$ cat config.mk
export PLATFORM = asap7
export DESIGN_NAME = irq_controller
export DESIGN_NICKNAME = d
export VERILOG_FILES = /design/src/rtl/irq_pkg.sv /design/src/rtl/irq_delay_line.sv /design/src/rtl/irq_controller.sv
export SDC_FILE = /design/constraint.sdc
export NUM_CORES = 1
export LEC_CHECK = 0
export BUFFER_PORTS_ARGS = -buffer_cell BUFx2_ASAP7_75t_R
export CORE_MARGIN = 1
export CORE_UTILIZATION = 45
export CORNER = TC
export DETAILED_ROUTE_END_ITERATION = 16
export PLACE_DENSITY = 0.76
export SLEW_MARGIN = 20
export SYNTH_ARGS = -nofsm -noshare
export SYNTH_HDL_FRONTEND = slang
export SYNTH_SLANG_ARGS = --single-unit
export TNS_END_PERCENT = 50
$ cat constraint.sdc
# times in ps, capacitances in fF
create_clock -name clock_16 -period 277 [get_ports clock_16]
set_input_delay 13.85 -clock clock_16 [delete_from_list [all_inputs] [get_ports clock_16]]
set_output_delay 13.85 -clock clock_16 [all_outputs]
set_load 0.5 [all_outputs]
$ cat src/rtl/irq_pkg.sv
// Shared interrupt definitions: source bit map, MMIO offsets and byte-enable helper.
// Latency: n/a (types and constants only).
// Backpressure: n/a.
package irq_pkg;

    typedef enum logic [3:0] {
        VBLANK  = 4'd0,
        HBLANK  = 4'd1,
        VCOUNT  = 4'd2,
        TIMER0  = 4'd3,
        TIMER1  = 4'd4,
        TIMER2  = 4'd5,
        TIMER3  = 4'd6,
        SERIAL  = 4'd7,
        DMA0    = 4'd8,
        DMA1    = 4'd9,
        DMA2    = 4'd10,
        DMA3    = 4'd11,
        KEYPAD  = 4'd12,
        GAMEPAK = 4'd13
    } irq_src_e;

    localparam int          IRQ_NUM_SRC = 14;
    localparam logic [11:0] IE_IF_ADDR  = 12'h200;
    localparam logic [11:0] IME_ADDR    = 12'h208;

    // Expands two byte enables into a 16-bit bit mask.
    function automatic logic [15:0] be_mask16(input logic [1:0] be);
        return {{8{be[1]}}, {8{be[0]}}};
    endfunction

endpackage

$ cat src/rtl/irq_delay_line.sv
// 1-bit shift register of DEPTH stages with asynchronous clear.
// Latency: DEPTH cycles from d_i to q_o.
// Backpressure: none, shifts every cycle.
module irq_delay_line #(
    parameter int DEPTH = 3
) (
    input  logic clk_i,
    input  logic rst_ni,
    input  logic d_i,
    output logic q_o
);

    logic [DEPTH-1:0] stage_q;
    logic [DEPTH-1:0] stage_d;

    if (DEPTH == 1) begin : g_single
        assign stage_d = d_i;
    end else begin : g_shift
        assign stage_d = {stage_q[DEPTH-2:0], d_i};
    end

    always_ff @(posedge clk_i or negedge rst_ni) begin
        if (!rst_ni) begin
            stage_q <= '0;
        end else begin
            stage_q <= stage_d;
        end
    end

    assign q_o = stage_q[DEPTH-1];

endmodule

$ cat src/rtl/irq_controller.sv
// Interrupt controller: edge-detects sources into IF, masks by IE/IME, drives delayed cpu_irq.
// Latency: IF set one clock after a source edge; cpu_irq follows pending by IRQ_DELAY clocks; halt_wake by 1.
// Backpressure: none; MMIO writes are single-cycle strobes that always complete.
import irq_pkg::*;

module irq_controller #(
    parameter int NUM_SRC   = IRQ_NUM_SRC,
    parameter int IRQ_DELAY = 3
) (
    input  logic               clock_16,
    input  logic               reset_n,
    input  logic [NUM_SRC-1:0] irq_src,
    input  logic               wr_en,
    input  logic [11:0]        wr_addr,
    input  logic [31:0]        wr_data,
    input  logic [3:0]         wr_be,
    output logic [15:0]        IE_out,
    output logic [15:0]        IF_out,
    output logic               IME_out,
    output logic               cpu_irq,
    output logic               halt_wake
);

    localparam logic [15:0] SRC_MASK = 16'((32'd1 << NUM_SRC) - 32'd1);

    logic [NUM_SRC-1:0] src_prev_q;
    logic [15:0]        ie_q, ie_d;
    logic [15:0]        if_q, if_d;
    logic               ime_q, ime_d;
    logic               halt_wake_q;

    logic               ie_if_hit;
    logic               ime_hit;
    logic [15:0]        ie_wmask;
    logic [15:0]        if_clr;
    logic [15:0]        if_set;
    logic               pending;

    always_comb begin
        ie_if_hit = wr_en && (wr_addr == IE_IF_ADDR);
        ime_hit   = wr_en && (wr_addr == IME_ADDR);

        ie_wmask  = ie_if_hit ? be_mask16(wr_be[1:0]) : 16'h0000;
        ie_d      = ((ie_q & ~ie_wmask) | (wr_data[15:0] & ie_wmask)) & SRC_MASK;

        // A fresh edge overrides a same-cycle W1C so no request is lost.
        if_clr    = ie_if_hit ? (wr_data[31:16] & be_mask16(wr_be[3:2])) : 16'h0000;
        if_set    = 16'(irq_src & ~src_prev_q);
        if_d      = ((if_q & ~if_clr) | if_set) & SRC_MASK;

        ime_d     = (ime_hit && wr_be[0]) ? wr_data[0] : ime_q;

        pending   = ime_q & (|(ie_q & if_q));
    end

    // src_prev resets high so a line already asserted at reset release is not seen as an edge.
    always_ff @(posedge clock_16 or negedge reset_n) begin
        if (!reset_n) begin
            src_prev_q  <= '1;
            ie_q        <= 16'h0000;
            if_q        <= 16'h0000;
            ime_q       <= 1'b0;
            halt_wake_q <= 1'b0;
        end else begin
            src_prev_q  <= irq_src;
            ie_q        <= ie_d;
            if_q        <= if_d;
            ime_q       <= ime_d;
            halt_wake_q <= |(ie_q & if_q);
        end
    end

    irq_delay_line #(
        .DEPTH (IRQ_DELAY)
    ) u_irq_delay (
        .clk_i  (clock_16),
        .rst_ni (reset_n),
        .d_i    (pending),
        .q_o    (cpu_irq)
    );

    assign IE_out    = ie_q;
    assign IF_out    = if_q;
    assign IME_out   = ime_q;
    assign halt_wake = halt_wake_q;

endmodule

== After elaboration in Yosys (flattened, before gate mapping) ==
Cells that the tools add are included.
Word-level totals
  bits in registers: 47
  bits in latches: 0
  memory bits (writable): 0
  ROM bits: 0
  output and inout port bits: 35
  memories kept: 0
Operators by class
  add/subtract/negate cells: 0
  multiply operators: 0
  div/mod/pow operators: 0
  order comparisons: 0
  eq/ne operators: 2
  shift-type cells: 0
  muxes and demuxes: 2
  bitwise gates (word level): 12
  reduce and logical (&&, ||, !) cells: 4
Operators by type and width (count)
  14-bit AND: 6
  14-bit NOT: 3
  14-bit two-way mux: 2
  14-bit bitwise OR: 2
  12-bit by 10-bit == test with 1-bit output, second input constant: 2
  16-bit OR reduction: 1
  1-bit logical AND: 3
  1-bit AND: 1

== Logic depth before layout (Yosys ltp) ==
Gate-level depths: netlist of the first run.
  depth after elaboration: 6
  mapped depth: 5
  depth with buffers taken out: 4

== By module ==
From an unflattened synthesis of the first run, not the netlist that was laid out.
Second synthesis, totals
  cell total of the unflattened synthesis: 184
  area, all modules: 29.539 µm²
Modules (own cells, without submodules)
  irq_controller: times used 1, cells an instance 177, area each 28.139 µm², sequential area each 16.680 µm²
  irq_delay_line: times used 1, cells an instance 7, area each 1.400 µm², sequential area each 1.137 µm²

== Least setup slack after synthesis of the first run ==
Ideal clock, no wire load.
  path kind: input -> register
  from: input wr_addr[4]
  to: register ie_q[0] (netlist: IE_out[0])
  library setup time: 26.7 ps
  arrival time: 182.6 ps
  path slack: 67.7 ps
  stages on the path: 4
  cell sequence: OR4x1 > OR5x1 > OR4x1 > AOI21x1
Between the ends
  word-level cells in the longest chain between the ends: 6
RTL lines
  start, declared: RTL line irq_controller.sv:14  | input logic [11:0] wr_addr,
  12-bit by 10-bit == test with 1-bit output *: RTL line irq_controller.sv:40  | ie_if_hit = wr_en && (wr_addr == IE_IF_ADDR);
  1-bit logical AND *: RTL line irq_controller.sv:40
  14-bit two-way mux *: RTL line irq_controller.sv:43  | ie_wmask = ie_if_hit ? be_mask16(wr_be[1:0]) : 16'h0000;
  14-bit NOT: RTL line irq_controller.sv:44  | ie_d = ((ie_q & ~ie_wmask) | (wr_data[15:0] & ie_wmask)) & SRC_MASK;
  14-bit AND: RTL line irq_controller.sv:44
  14-bit bitwise OR *: RTL line irq_controller.sv:44
  end signal, assigned: RTL line irq_controller.sv:66  | ie_q <= ie_d;
  end, declared: RTL line irq_controller.sv:27  | logic [15:0] ie_q, ie_d;
Every way passes the cells marked *; elsewhere a longest branch is shown, timed or not.
A chain may end at the register's enable or synchronous reset.

== Final worst setup path of the first run ==
  from: register if_q[4] (netlist: IF_out[4])
  to: register u_irq_delay.stage_q[0]
Between the ends
  word-level cells in the longest chain between the ends: 3
RTL lines
  start, declared: RTL line irq_controller.sv:28  | logic [15:0] if_q, if_d;
  start signal, assigned: RTL line irq_controller.sv:67  | if_q <= if_d;
  14-bit AND: RTL line irq_controller.sv:53  | pending = ime_q & (|(ie_q & if_q));
  16-bit OR reduction: RTL line irq_controller.sv:53
  1-bit AND: RTL line irq_controller.sv:53
  via pending: RTL line irq_controller.sv:37  | logic pending;
  end signal, assigned: RTL line irq_delay_line.sv:26  | stage_q <= stage_d;
  end, declared: RTL line irq_delay_line.sv:13  | logic [DEPTH-1:0] stage_q;
The timed path passes the listed nets, and every way through them passes these cells.

==> results list, run 1 <==
- In the global route stage, overall resource usage came out at under 10%.
- Cells with a size suffix above 1 make up about 48% of the layout.
* Initial cell density of the core: a little under half
- Wires add up to 782 um.
* Routed Antenna Nets: 0
- Walking the worst path, the cells encountered are OAI22x1, OR4x1, OR4x1, AND2x2.
- Cell types with the largest area share after synthesis: DFFASRHQNx1 (61%), AO221x1 (6.9%), INVx1 (6.7%)
- Cell area after placement: a little under 40 um2
- After global routing the overflow that remains totals 0.
- The clock tree synthesis step divided the H-tree into 2 levels.
* Die Height: 10.1 um
* Summed negative setup slack over all endpoints: 0 ps
* Yosys top cell area share: a little over 60%
- Grouping stages by cell kind, the critical path spends the most delay in simple AND/OR/NAND/NOR gates.
* Post-layout instance area: approximately 48 um2
- Global-route wire length before repair: between 1 and 1.5 mm
* RSZ-0062 raised after global routing: no
* Power per unit of standard cell area: roughly 6400 nW/um2
* Via count of the first global-routing pass: between 2k and 3k
* Result of the run: finished clean
* WHS: about 4.4 ps
- Final hold violations: 0
- The mapped netlist covers ~30 um2.
* Normalized max-slew margin: around two thirds
- After clock tree synthesis, the setup repair step added 0 buffers.
- The initialized floorplan defines 29 standard-cell rows.
* Post-layout nets: between 400 and 500
- Capturing point of the worst reg2reg path: u_irq_delay.stage_q[0]
- Worst Hold End: src_prev_q[0]
- The worst setup path is captured at a flop.
- In this run the worst path has a maximum fanout of 3.
- Clock root buffer: BUFx2
- Placed wire-length estimate: 539 um
- The number of antenna diodes in the final layout is 0.
- Maximum clock frequency: just under 5000 MHz
* Final worst clock skew: roughly 5.3 ps
* Syn Inst Count: between 150 and 200
* Post-layout min period: 201 ps
- Kind of path behind the tightest hold check: in2reg
* Number of I/O port buffers: 91
- The first routing iteration left between 50 and 60 violations.
* Most frequent standard cell in the layout excluding fill and tap cells: BUFx2
* CORE AREA: approximately 63 um2
- At the worst endpoint, the arrival time is about 260 ps.
* Per-cell via count in the routed design: between 5 and 6
- Cell at the slowest stage of the critical path: DFFASRHQNx1
- For this run, the register share of the synthesized area comes to between 60% and 70%.
- Counting flops and latches in the post-synthesis netlist gives 47.
- Worst-case reg-to-reg path depth: 4
- For the pin with the worst max-slew slack, the measured transition is 107 ps.
* Leakage dissipation: around 36 nW
- In this run, CTS created clock tree buffers numbering 5.
- Max-slew violation count: 0
- Post-CTS clock slew at the launch and capture registers of the worst setup and hold paths: between 30 and 40 ps
- The worst setup path is launched from a flop.
- Final period utilization: 72.6%
- After detailed routing, the average wire length per cell comes to 1.61 um.
* Number of endpoints failing setup at the final stage: 0
* Clock sink count: 47
* Worst hold path stage count: 4
* Routability congestion estimate from global placement: about 0.55
- Leaving out fill and tap cells, the most frequent cells in the layout are BUFx2 (200), DFFASRHQNx1 (47), TIEHIx1 (47), INVx1 (45), NOR2x1 (17).
- Across all layers, the routed design uses 2782 vias.
- Most common cell on crit path: OR4x1
- Yosys synthesis warning count: 1
- Cell variety after synth: 18
* Largest stage delay, worst path: 79 ps
- Insertion delay to the later sink of the worst-skew pair: between 50 and 60 ps
- CP Buf/Inv Count: 0
- Synthesized area divided by synthesized cell count: ~0.16 um2
- Setup slack on the worst reg-to-reg path comes out at between 70 and 80 ps.
* Worst R2R Start: IF_out[4]
- The worst hold path begins at irq_src[0].
* Maximum number of pins on one net before global-route repair: 27
- The clock passes through at most 2 buffers.
- TritonCTS clock tree: done
- From synthesis to final layout, the design area changed by 62.4%.
* Class of the most critical setup path: reg2reg
* Crit path required time: 331 ps
- The floorplan step defined a die boundary enclosing roughly 100 um2.
- Maximum Capacitance Violations: 0
- # DRC: 0
* Number of top-level design ports: 100
* Horiz. Die Dim: approximately 10 um
- The synthesized design spends more area on one cell type than any other, namely DFFASRHQNx1.
- The first detailed-routing pass took 3 iterations.
* Worst ir drop on vdd: slightly below 3 mV
## cell type report
type	count	area (um2)
sequential	47	17.8
fill	329	15.2
timing repair buffer	196	14.4
multi-input combinational	81	8.97
tie	51	2.23
inverter	45	1.97
tap	58	1.69
clock buffer	7	0.744
## per-layer routing
layer  track usage [%]  share of wire, %  wire length [um]
M2                19.5                33               259
M3                20.6                49               386
M4                3.61                11                87
M5                4.27               6.3                49
M6                   0                 0                 0
M7                   0                 0                 0
## power by group
group          switching, mW  leakage (nW)  internal, mW
clock                 0.0596         0.887        0.0457
sequential          0.000832          8.23         0.146
combinational         0.0251          26.6        0.0304
total                 0.0855          35.7         0.222
## per-stage QoR
stage,setup slack (ps),std cells,power (mW),util [%]
floorplan,67.7,232,0.164,-
global placement,37.8,374,0.185,62.6
detailed placement,35.3,374,0.185,62.6
CTS,76.7,482,0.307,75.5
global route,70.9,485,0.318,75.8
finish,76.0,485,0.308,75.8
## cell families after synthesis
| logic type | after synthesis | synth area share (%) |
|---|---|---|
| compound gates | 36 | 14.9 |
| flops | 47 | 60.6 |
| other cells | 2 | 0.297 |
| buf+inv | 53 | 8.67 |
| simple gates | 45 | 15.6 |
## worst min-delay path, delay by kind of cell
| family | cells | cell delay, ps |
|---|---|---|
| buffers and inverters | 4 | 67 |
## cell usage after synthesis
| library cell | instances |
|---|---|
| DFFASRHQNx1 | 47 |
| OA21x2 | 1 |
| AND5x1 | 15 |
| AO21x1 | 13 |
| AO22x1 | 3 |
| OR4x2 | 1 |
| AND4x1 | 2 |
| BUFx2 | 8 |
| OR4x1 | 7 |
| TIEHIx1 | 1 |
| AND2x2 | 1 |
| AO221x1 | 14 |
| INVx1 | 45 |
| AOI21x1 | 1 |
| TIELOx1 | 1 |
| OR5x1 | 2 |
| NOR2x1 | 17 |
| OAI22x1 | 4 |
## registers in the layout, summed over array words and instances, names as in the netlist
name	flops
src_prev_q	14
halt_wake	1
IE_out	14
u_irq_delay.stage_q	3
IF_out	14
IME_out	1
## worst max path at each step
stage	from	endpoint	cells past startpoint
2_1_floorplan	wr_addr[4]	IE_out[0]	4
3_3_place_gp	wr_addr[4]	IE_out[0]	5
3_5_place_dp	wr_addr[4]	IE_out[0]	5
4_1_cts	IF_out[4]	u_irq_delay.stage_q[0]	4
5_1_grt	IF_out[4]	u_irq_delay.stage_q[0]	4
6_report	IF_out[4]	u_irq_delay.stage_q[0]	4
## repair_timing
item	4_1_cts	5_1_grt
resized for setup	0	0
hold buffers	101	3
hold endpoints to repair	63	3
(Power assumes the default switching activity.)
==> inputs of run 2 (changes only) <==
Settings changed: CORE_UTILIZATION 45 to 44, PLACE_DENSITY 0.76 to 0.78.
Clock period 277 ps to 170 ps, I/O delays scaled along.
==> run 2 against run 1 <==
Compared with the run above:
- the run now ends with negative setup slack unresolved
- critical path depth did not move
- setup slack got worse by 110 ps
- global-route usage rose by 1.2 points
- power rose by 66%
- non-clock buffer count rose by 54
- die area rose by 1.8%
- combinational power rose by 86%
- largest power group unchanged
==> results list, run 2 (synthesis results as in run 1) <==
- Result of the run: finished, violations left
- The checks that failed: negative setup slack.
- The data required time at the worst endpoint was 224 ps (-107 ps).
* Via count of the routed design: 3203 (+15%)
* Row Count: 29 (unchanged)
- The period utilization is 119% (+46 points).
- Cell-by-cell trace of the critical path: OAI22x1, OR4x1, OR4x1, AND2x2
- The CTS buffer count was 5 (unchanged).
- Number of top-level design ports: 100 (unchanged)
- The end-of-flow core utilization came to 84.0% (+8.1 points).
* Drt initial violations: 87 (+50%)
- The maximum fanout count along the critical path came to 2 (-1).
- Proportion of layout cells with a drive suffix above 1: 56.8% (+8.6 points)
- The clock sink count was 47 (unchanged).
* Most common cell on crit path: OR4x1
- The count of nets left with antenna violations after detail routing was 0 (unchanged).
- WL per Instance: 1.80 um (+11%)
- The global-route wire length before repair came to 1.40 mm (+11%).
* Number of endpoints failing setup at the final stage: 34 (+34)
- Maximum Capacitance Violations: 0 (unchanged)
- The number of search-and-repair iterations in the first detailed-routing pass was 4 (+1).
- The depth of the most critical reg-to-reg path was 4 (unchanged).
- The remaining global-route overflow came to 0 (unchanged).
- Total die area: 104 um2 (+1.8%)
- The arrival time of data at the critical path endpoint came to 256 ps (about the same).
- The setup TNS after final layout was -490 ps (-490 ps).
- The worst slew slack as a fraction of its limit was 73.0% (+6.5 points).
- Power per unit of standard cell area: 9590 nW/um2 (+49%)
- The post-detailed-route DRC marker count came to 0 (unchanged).
- The global routing usage summed across all routing layers came to 11.0% (+1.2 points).
- The startpoint identified for the worst register-to-register timing path is IE_out[0].
- WL final: 970 um (+24%)
* Class of the most critical setup path: reg2reg
- Post-layout nets: 546 (+11%)
- RSZ-0062 raised after global routing: yes
- STA classifies the critical path startpoint as a flop.
- Initial cell density of the core: 46.4% (-0.31 points)
- Post-layout min period: 202 ps (+0.491 ps)
- The final-layout fill cell count was 265 (-19%).
* Sequential standard cell area: 17.8 um2 (unchanged)
* Maximum number of pins on one net before global-route repair: 18 (-33%)
- Setup crit end kind: flop
- The number of diodes was 0 (unchanged).
- Number of I/O port buffers: 91 (unchanged)
- Post-CTS clock slew at the launch and capture registers of the worst setup and hold paths: 45 ps (+6 ps)
- The minimum setup slack after placement came to -56.1 ps (-91.4 ps).
- Capturing point of the worst reg2reg path: u_irq_delay.stage_q[0]
* Final hold violations: 0 (unchanged)
- Largest stage delay, worst path: 76 ps (-4 ps)
* Most frequent standard cell in the layout excluding fill and tap cells: BUFx2
- The peak supply drop is 3.37 mV (+16%).
- Routability congestion estimate from global placement: 0.550 (+0.48%)
- The average vias per placed instance is 5.93 (+3.4%).
* Synthesis-to-layout area growth: 81.0%
- Horiz. Die Dim: 10.2 um (+0.91%)
- CTS placed an instance of BUFx2 at the clock tree root.
- Number of buffers on the longest clock path: 2 (unchanged)
- The via count of the first global-routing pass came to 3043 (+9.1%).
* Maximum clock frequency: 4960 MHz (-0.24%)
* Total power of the final layout: 0.511 mW (+66%)
* Cell at the slowest stage of the critical path: DFFASRHQNx1
- Leading cell types in the layout, fill and taps excluded: BUFx2 (181), BUFx3 (70), DFFASRHQNx1 (47), TIEHIx1 (47), INVx1 (32)
- The final count of pins violating max slew is 0 (unchanged).
- The tightest min-delay check is of the in2reg type.
- The final clock skew was 7.52 ps (+2.25 ps).
- The worst-skew pair later-pin latency came to 58 ps (+2 ps).
- The number of stages on the worst hold path came to 4 (unchanged).
* WHS: 0.768 ps (-3.60 ps)
- The leakage dissipation came to 47.9 nW (+34%).
* CORE AREA: 63.4 um2 (+0.67%)
* H-Tree Depth: 2 (unchanged)
- The vertical die dimension is 10.2 um (+0.91%).
* Worst Hold End: IE_out[7]
- The HPWL after detailed placement is 562 um (+4.4%).
- TritonCTS built the clock tree.
- Worst Hold Launch: wr_data[7]
* Reg2reg setup slack: -32 ps (-107 ps)
- The multi-input gate area in the final layout came to 8.97 um2 (unchanged).
* Worst path setup slack after routing: -31.5 ps (-107 ps)
* Slew @ Worst Pin: 86.3 ps (-20.8 ps)
## run 2: worst max-delay path by stage
stage | start | end | slack, ps | cells past startpoint
6_report | IE_out[0] | u_irq_delay.stage_q[0] | -32 | 4
5_1_grt | IF_out[6] | IF_out[6] | -33 | 3
4_1_cts | IF_out[6] | u_irq_delay.stage_q[0] | -24 | 4
3_5_place_dp | wr_addr[4] | IF_out[10] | -56 | 5
3_3_place_gp | wr_addr[4] | IF_out[7] | -54 | 5
2_1_floorplan | wr_addr[4] | IE_out[0] | -25 | 4
## run 2: what timing repair did
action                                  4_1_cts  5_1_grt
endpoints found under the setup margin       30       31
pin swaps                                     0        2
gates resized for setup                      38        5
endpoints found under the hold margin        59        6
hold buffers                                102        9
setup buffers                                 8        6
## run 2: cell type report
type / count / share of cell area, %
Tie cell: 51 / 4.19
Multi-Input combinational cell: 81 / 16.8
Inverter: 45 / 4.05
Tap cell: 58 / 3.18
Timing Repair Buffer: 250 / 37.0
Clock buffer: 8 / 1.34
Sequential cell: 47 / 33.5
## run 2: stage by stage
step | cell area [um2] | cells
6_report | 53.3 | 540
5_1_grt | 53.3 | 540
4_1_cts | 51.9 | 525
3_5_place_dp | 42.5 | 407
3_3_place_gp | 42.5 | 407
2_1_floorplan | 31.6 | 232
## run 2: worst max-delay path, delay by kind of cell (launching register included)
kind	cells	cell delay, ps
simple gates	3	105
compound gates	1	16
flops	1	76
## run 2: routing by layer
metal / up-vias / GRT usage (%) / wire, um
M3: 273 / 24.6 / 522
M2: 1692 / 21.1 / 279
M4: 58 / 4.19 / 118
M5: 0 / 3.78 / 49
M7: - / 0 / 0
M1: 1180 / - / -
M6: 0 / 0 / 0
## run 2: power by group
| part | total [mW] | switching [mW] | internal (mW) | leakage [nW] |
|---|---|---|---|---|
| Combinational | 0.103 | 0.0449 | 0.0577 | 38.9 |
| Clock | 0.169 | 0.103 | 0.0661 | 0.784 |
| Sequential | 0.239 | 0.00142 | 0.238 | 8.23 |
| Total | 0.511 | 0.149 | 0.362 | 47.9 |
==> inputs of run 3 (changes only) <==
Settings changed: CORE_UTILIZATION 44 to 35, GPL_TIMING_DRIVEN set to 0, PLACE_DENSITY 0.78 to unset.
==> run 3 against run 2 <==
Compared with the run above:
- the flow still finishes with violations (negative setup slack)
- clock-buffer cell count shrank 1
- fmax is 1.8% higher
- combinational power barely moved
- setup slack gained 3.6 ps
- sequential share of layout area grew 1.0 points
- die area increased by 20%
- final cell count is 2.4% lower
- clock power grew 3%
- critical path type unchanged
- critical endpoint unchanged
- largest power group unchanged
- highest routed layer unchanged
==> results list, run 3 (synthesis results as in run 1) <==
- The via count of the first global-routing pass was 2808 (-7.7%).
* WL per Instance: 1.57 um (-12%)
- Reg2reg setup slack: -28 ps (+4 ps)
- Highest net fanout along the worst path: 3 (+1)
* Proportion of layout cells with a drive suffix above 1: 54.7% (-2.2 points)
* Power per unit of standard cell area: 10000 nW/um2 (+4.3%)
* Post-layout instance area: 51.7 um2 (-2.9%)
- The total length of routed M3 wires is 407 um (-22%).
- Max-slew violation count: 0 (unchanged)
* Clock root buffer: BUFx2
- The final-layout fill cell count was 458 (+73%).
* Total Routing Usage GR: 8.03% (-3.0 points)
- Number of top-level design ports: 100 (unchanged)
* Worst R2R Start: IF_out[1]
* Result of the run: finished, violations left
* RSZ-0062 raised after global routing: yes
* Normalized max-slew margin: 85.4% (+12 points)
- The clock sink count came to 47 (unchanged).
* Post-CTS clock slew at the launch and capture registers of the worst setup and hold paths: 40 ps (-5 ps)
* Number of buffers on the longest clock path: 2 (unchanged)
- The number of stages on the worst hold path was 4 (unchanged).
- Post-layout nets: 526 (-3.7%)
* Initial cell density of the core: 36.2% (-10 points)
* Drt initial violations: 72 (-17%)
* M4 layer wire length in the routed design: 82 um (-31%)
* Worst Hold Launch: wr_data[0]
* Num CTS Buffers: 5 (unchanged)
- Die Height: 11.2 um (+9.7%)
- Remaining global-route overflow: 0 (unchanged)
- Most frequent standard cell in the layout excluding fill and tap cells: BUFx2
* Horiz. Die Dim: 11.2 um (+9.7%)
* Startpoint types: flop
- Row Count: 33 (+14%)
- The average vias per placed instance was 5.50 (-7.3%).
- The final wirelength was 829 um (-15%).
- Placed wire-length estimate: 547 um (-2.8%)
- The final setup violation count is 23 (-32%).
- The period utilization is 116% (-2.1 points).
- The number of I/O port buffers was 90 (-1.1%).
- The post-detailed-route DRC marker count came to 0 (unchanged).
* WHS: 2.36 ps (+1.59 ps)
* Kind of path behind the tightest hold check: in2reg
- The peak supply drop is 3.88 mV (+15%).
- Routability congestion estimate from global placement: 0.533 (-3.1%)
- Maximum Capacitance Violations: 0 (unchanged)
- Global-route wire length before repair: 1.28 mm (-8.0%)
* Insertion delay to the later sink of the worst-skew pair: 55 ps (-3 ps)
- The endpoint identified for the worst register-to-register timing path is u_irq_delay.stage_q[0].
- Final hold violations: 0 (unchanged)
* Arr. time, crit path: 253 ps (-3 ps)
* Total die area: 125 um2 (+20%)
- Slew @ Worst Pin: 46.7 ps (-39.6 ps)
- The final worst-path setup slack was -27.9 ps (+3.65 ps).
- Class of the most critical setup path: reg2reg
* Routed Antenna Nets: 0 (unchanged)
* Post-layout min period: 198 ps (-3.65 ps)
- CORE AREA: 81.3 um2 (+28%)
* Cell area after placement: 40.1 um2 (-5.8%)
- The maximum number of pins on one net before global-route repair is 48 (+30).
- The worst setup path is captured at a flop.
- The leakage dissipation is 43.1 nW (-10%).
- The wire length the detailed router placed on M2 came to 292 um (+4.7%).
- Via count of the routed design: 2899 (-9.5%)
- The maximum frequency from static timing analysis came to 5050 MHz (+1.8%).
* Crit path required time: 225 ps (about the same)
- Violated checks: negative setup slack
- Worst-case reg-to-reg path depth: 4 (unchanged)
* First-pass detailed-route iteration total: 4 (unchanged)
* Final worst clock skew: 4.59 ps (-2.93 ps)
* TritonCTS clock tree: done
* H-Tree Depth: 2 (unchanged)
- Relative to the synthesized area, the layout overhead comes to 75.7%.
* Inserted Diodes: 0 (unchanged)
* Leading cell types in the layout, fill and taps excluded: BUFx2 (191), DFFASRHQNx1 (47), TIEHIx1 (47), BUFx3 (42), INVx1 (35)
- For hold timing, the worst endpoint is IE_out[0].
[run 3: cell types whose count changed in the layout (fill, tap and decap cells not counted)]
| cell | delta |
|---|---|
| BUFx6f | -6 |
| OR4x2 | +2 |
| BUFx2 | +10 |
| BUFx16f | +2 |
| INVx1 | +3 |
| OR4x1 | -2 |
| BUFx3 | -28 |
| BUFx8 | +1 |
| INVx2 | -3 |
[run 3: where the power goes]
group	internal (mW)	switching [mW]	total, mW
Clock	0.0745	0.0997	0.174
Combinational	0.0602	0.0433	0.104
Sequential	0.238	0.00138	0.239
Total	0.373	0.144	0.517
[run 3: critical path, cell delays in order (launching register included)]
cell         delay, ps
DFFASRHQNx1         76
OAI22x1             19
OR4x1               42
OR4x1               37
AND2x2              22
[run 3: metal layers]
layer  GRT usage [%]  part of all wire, %  vias to the layer above
M1                 -                    -                     1139
M2              17.0                   35                     1531
M3              16.1                   49                      183
M4              3.28                  9.9                       46
M5              3.10                  5.5                        0
M6                 0                    0                        0
M7                 0                    0                        -
[run 3: cell type report]
class	instances	area (um2)	share of cell area, %
sequential	47	17.8	34.5
timing repair buffer	222	17.3	33.4
multi-input combinational	81	9.00	17.4
tie	51	2.23	4.31
inverter	45	2.11	4.09
tap	66	1.92	3.72
clock buffer	7	0.744	1.44
buffer	8	0.583	1.13
[run 3: worst max path at each step]
| stage | start | endpoint | slack, ps | cells past startpoint |
|---|---|---|---|---|
| after floorplan | wr_addr[4] | IE_out[0] | -25 | 4 |
| after global placement | wr_addr[4] | IF_out[12] | -60 | 5 |
| after CTS | IF_out[1] | u_irq_delay.stage_q[0] | -28 | 4 |
| final | IF_out[1] | u_irq_delay.stage_q[0] | -28 | 4 |
| after global routing | IF_out[1] | u_irq_delay.stage_q[0] | -34 | 4 |
| after detailed placement | wr_addr[4] | IF_out[1] | -61 | 5 |
[run 3: what timing repair did]
action	4_1_cts	5_1_grt
pin swaps	2	2
endpoints found under the hold margin	63	34
setup endpoints to repair	24	40
resized for setup	23	16
hold buffers	101	14
setup buffers	6	9
[run 3: through the flow]
stage                     std cells  util (%)  TNS, ps  setup WS (ps)  power, mW
after floorplan                 232         -     -574          -25.0      0.267
after global placement          388      49.3    -1583          -60.0      0.303
after detailed placement        388      49.3    -1608          -61.3      0.304
after CTS                       502      60.3     -220          -28.2      0.507
after global routing            527      63.6     -365          -33.8      0.533
final                           527      63.6     -182          -27.9      0.517
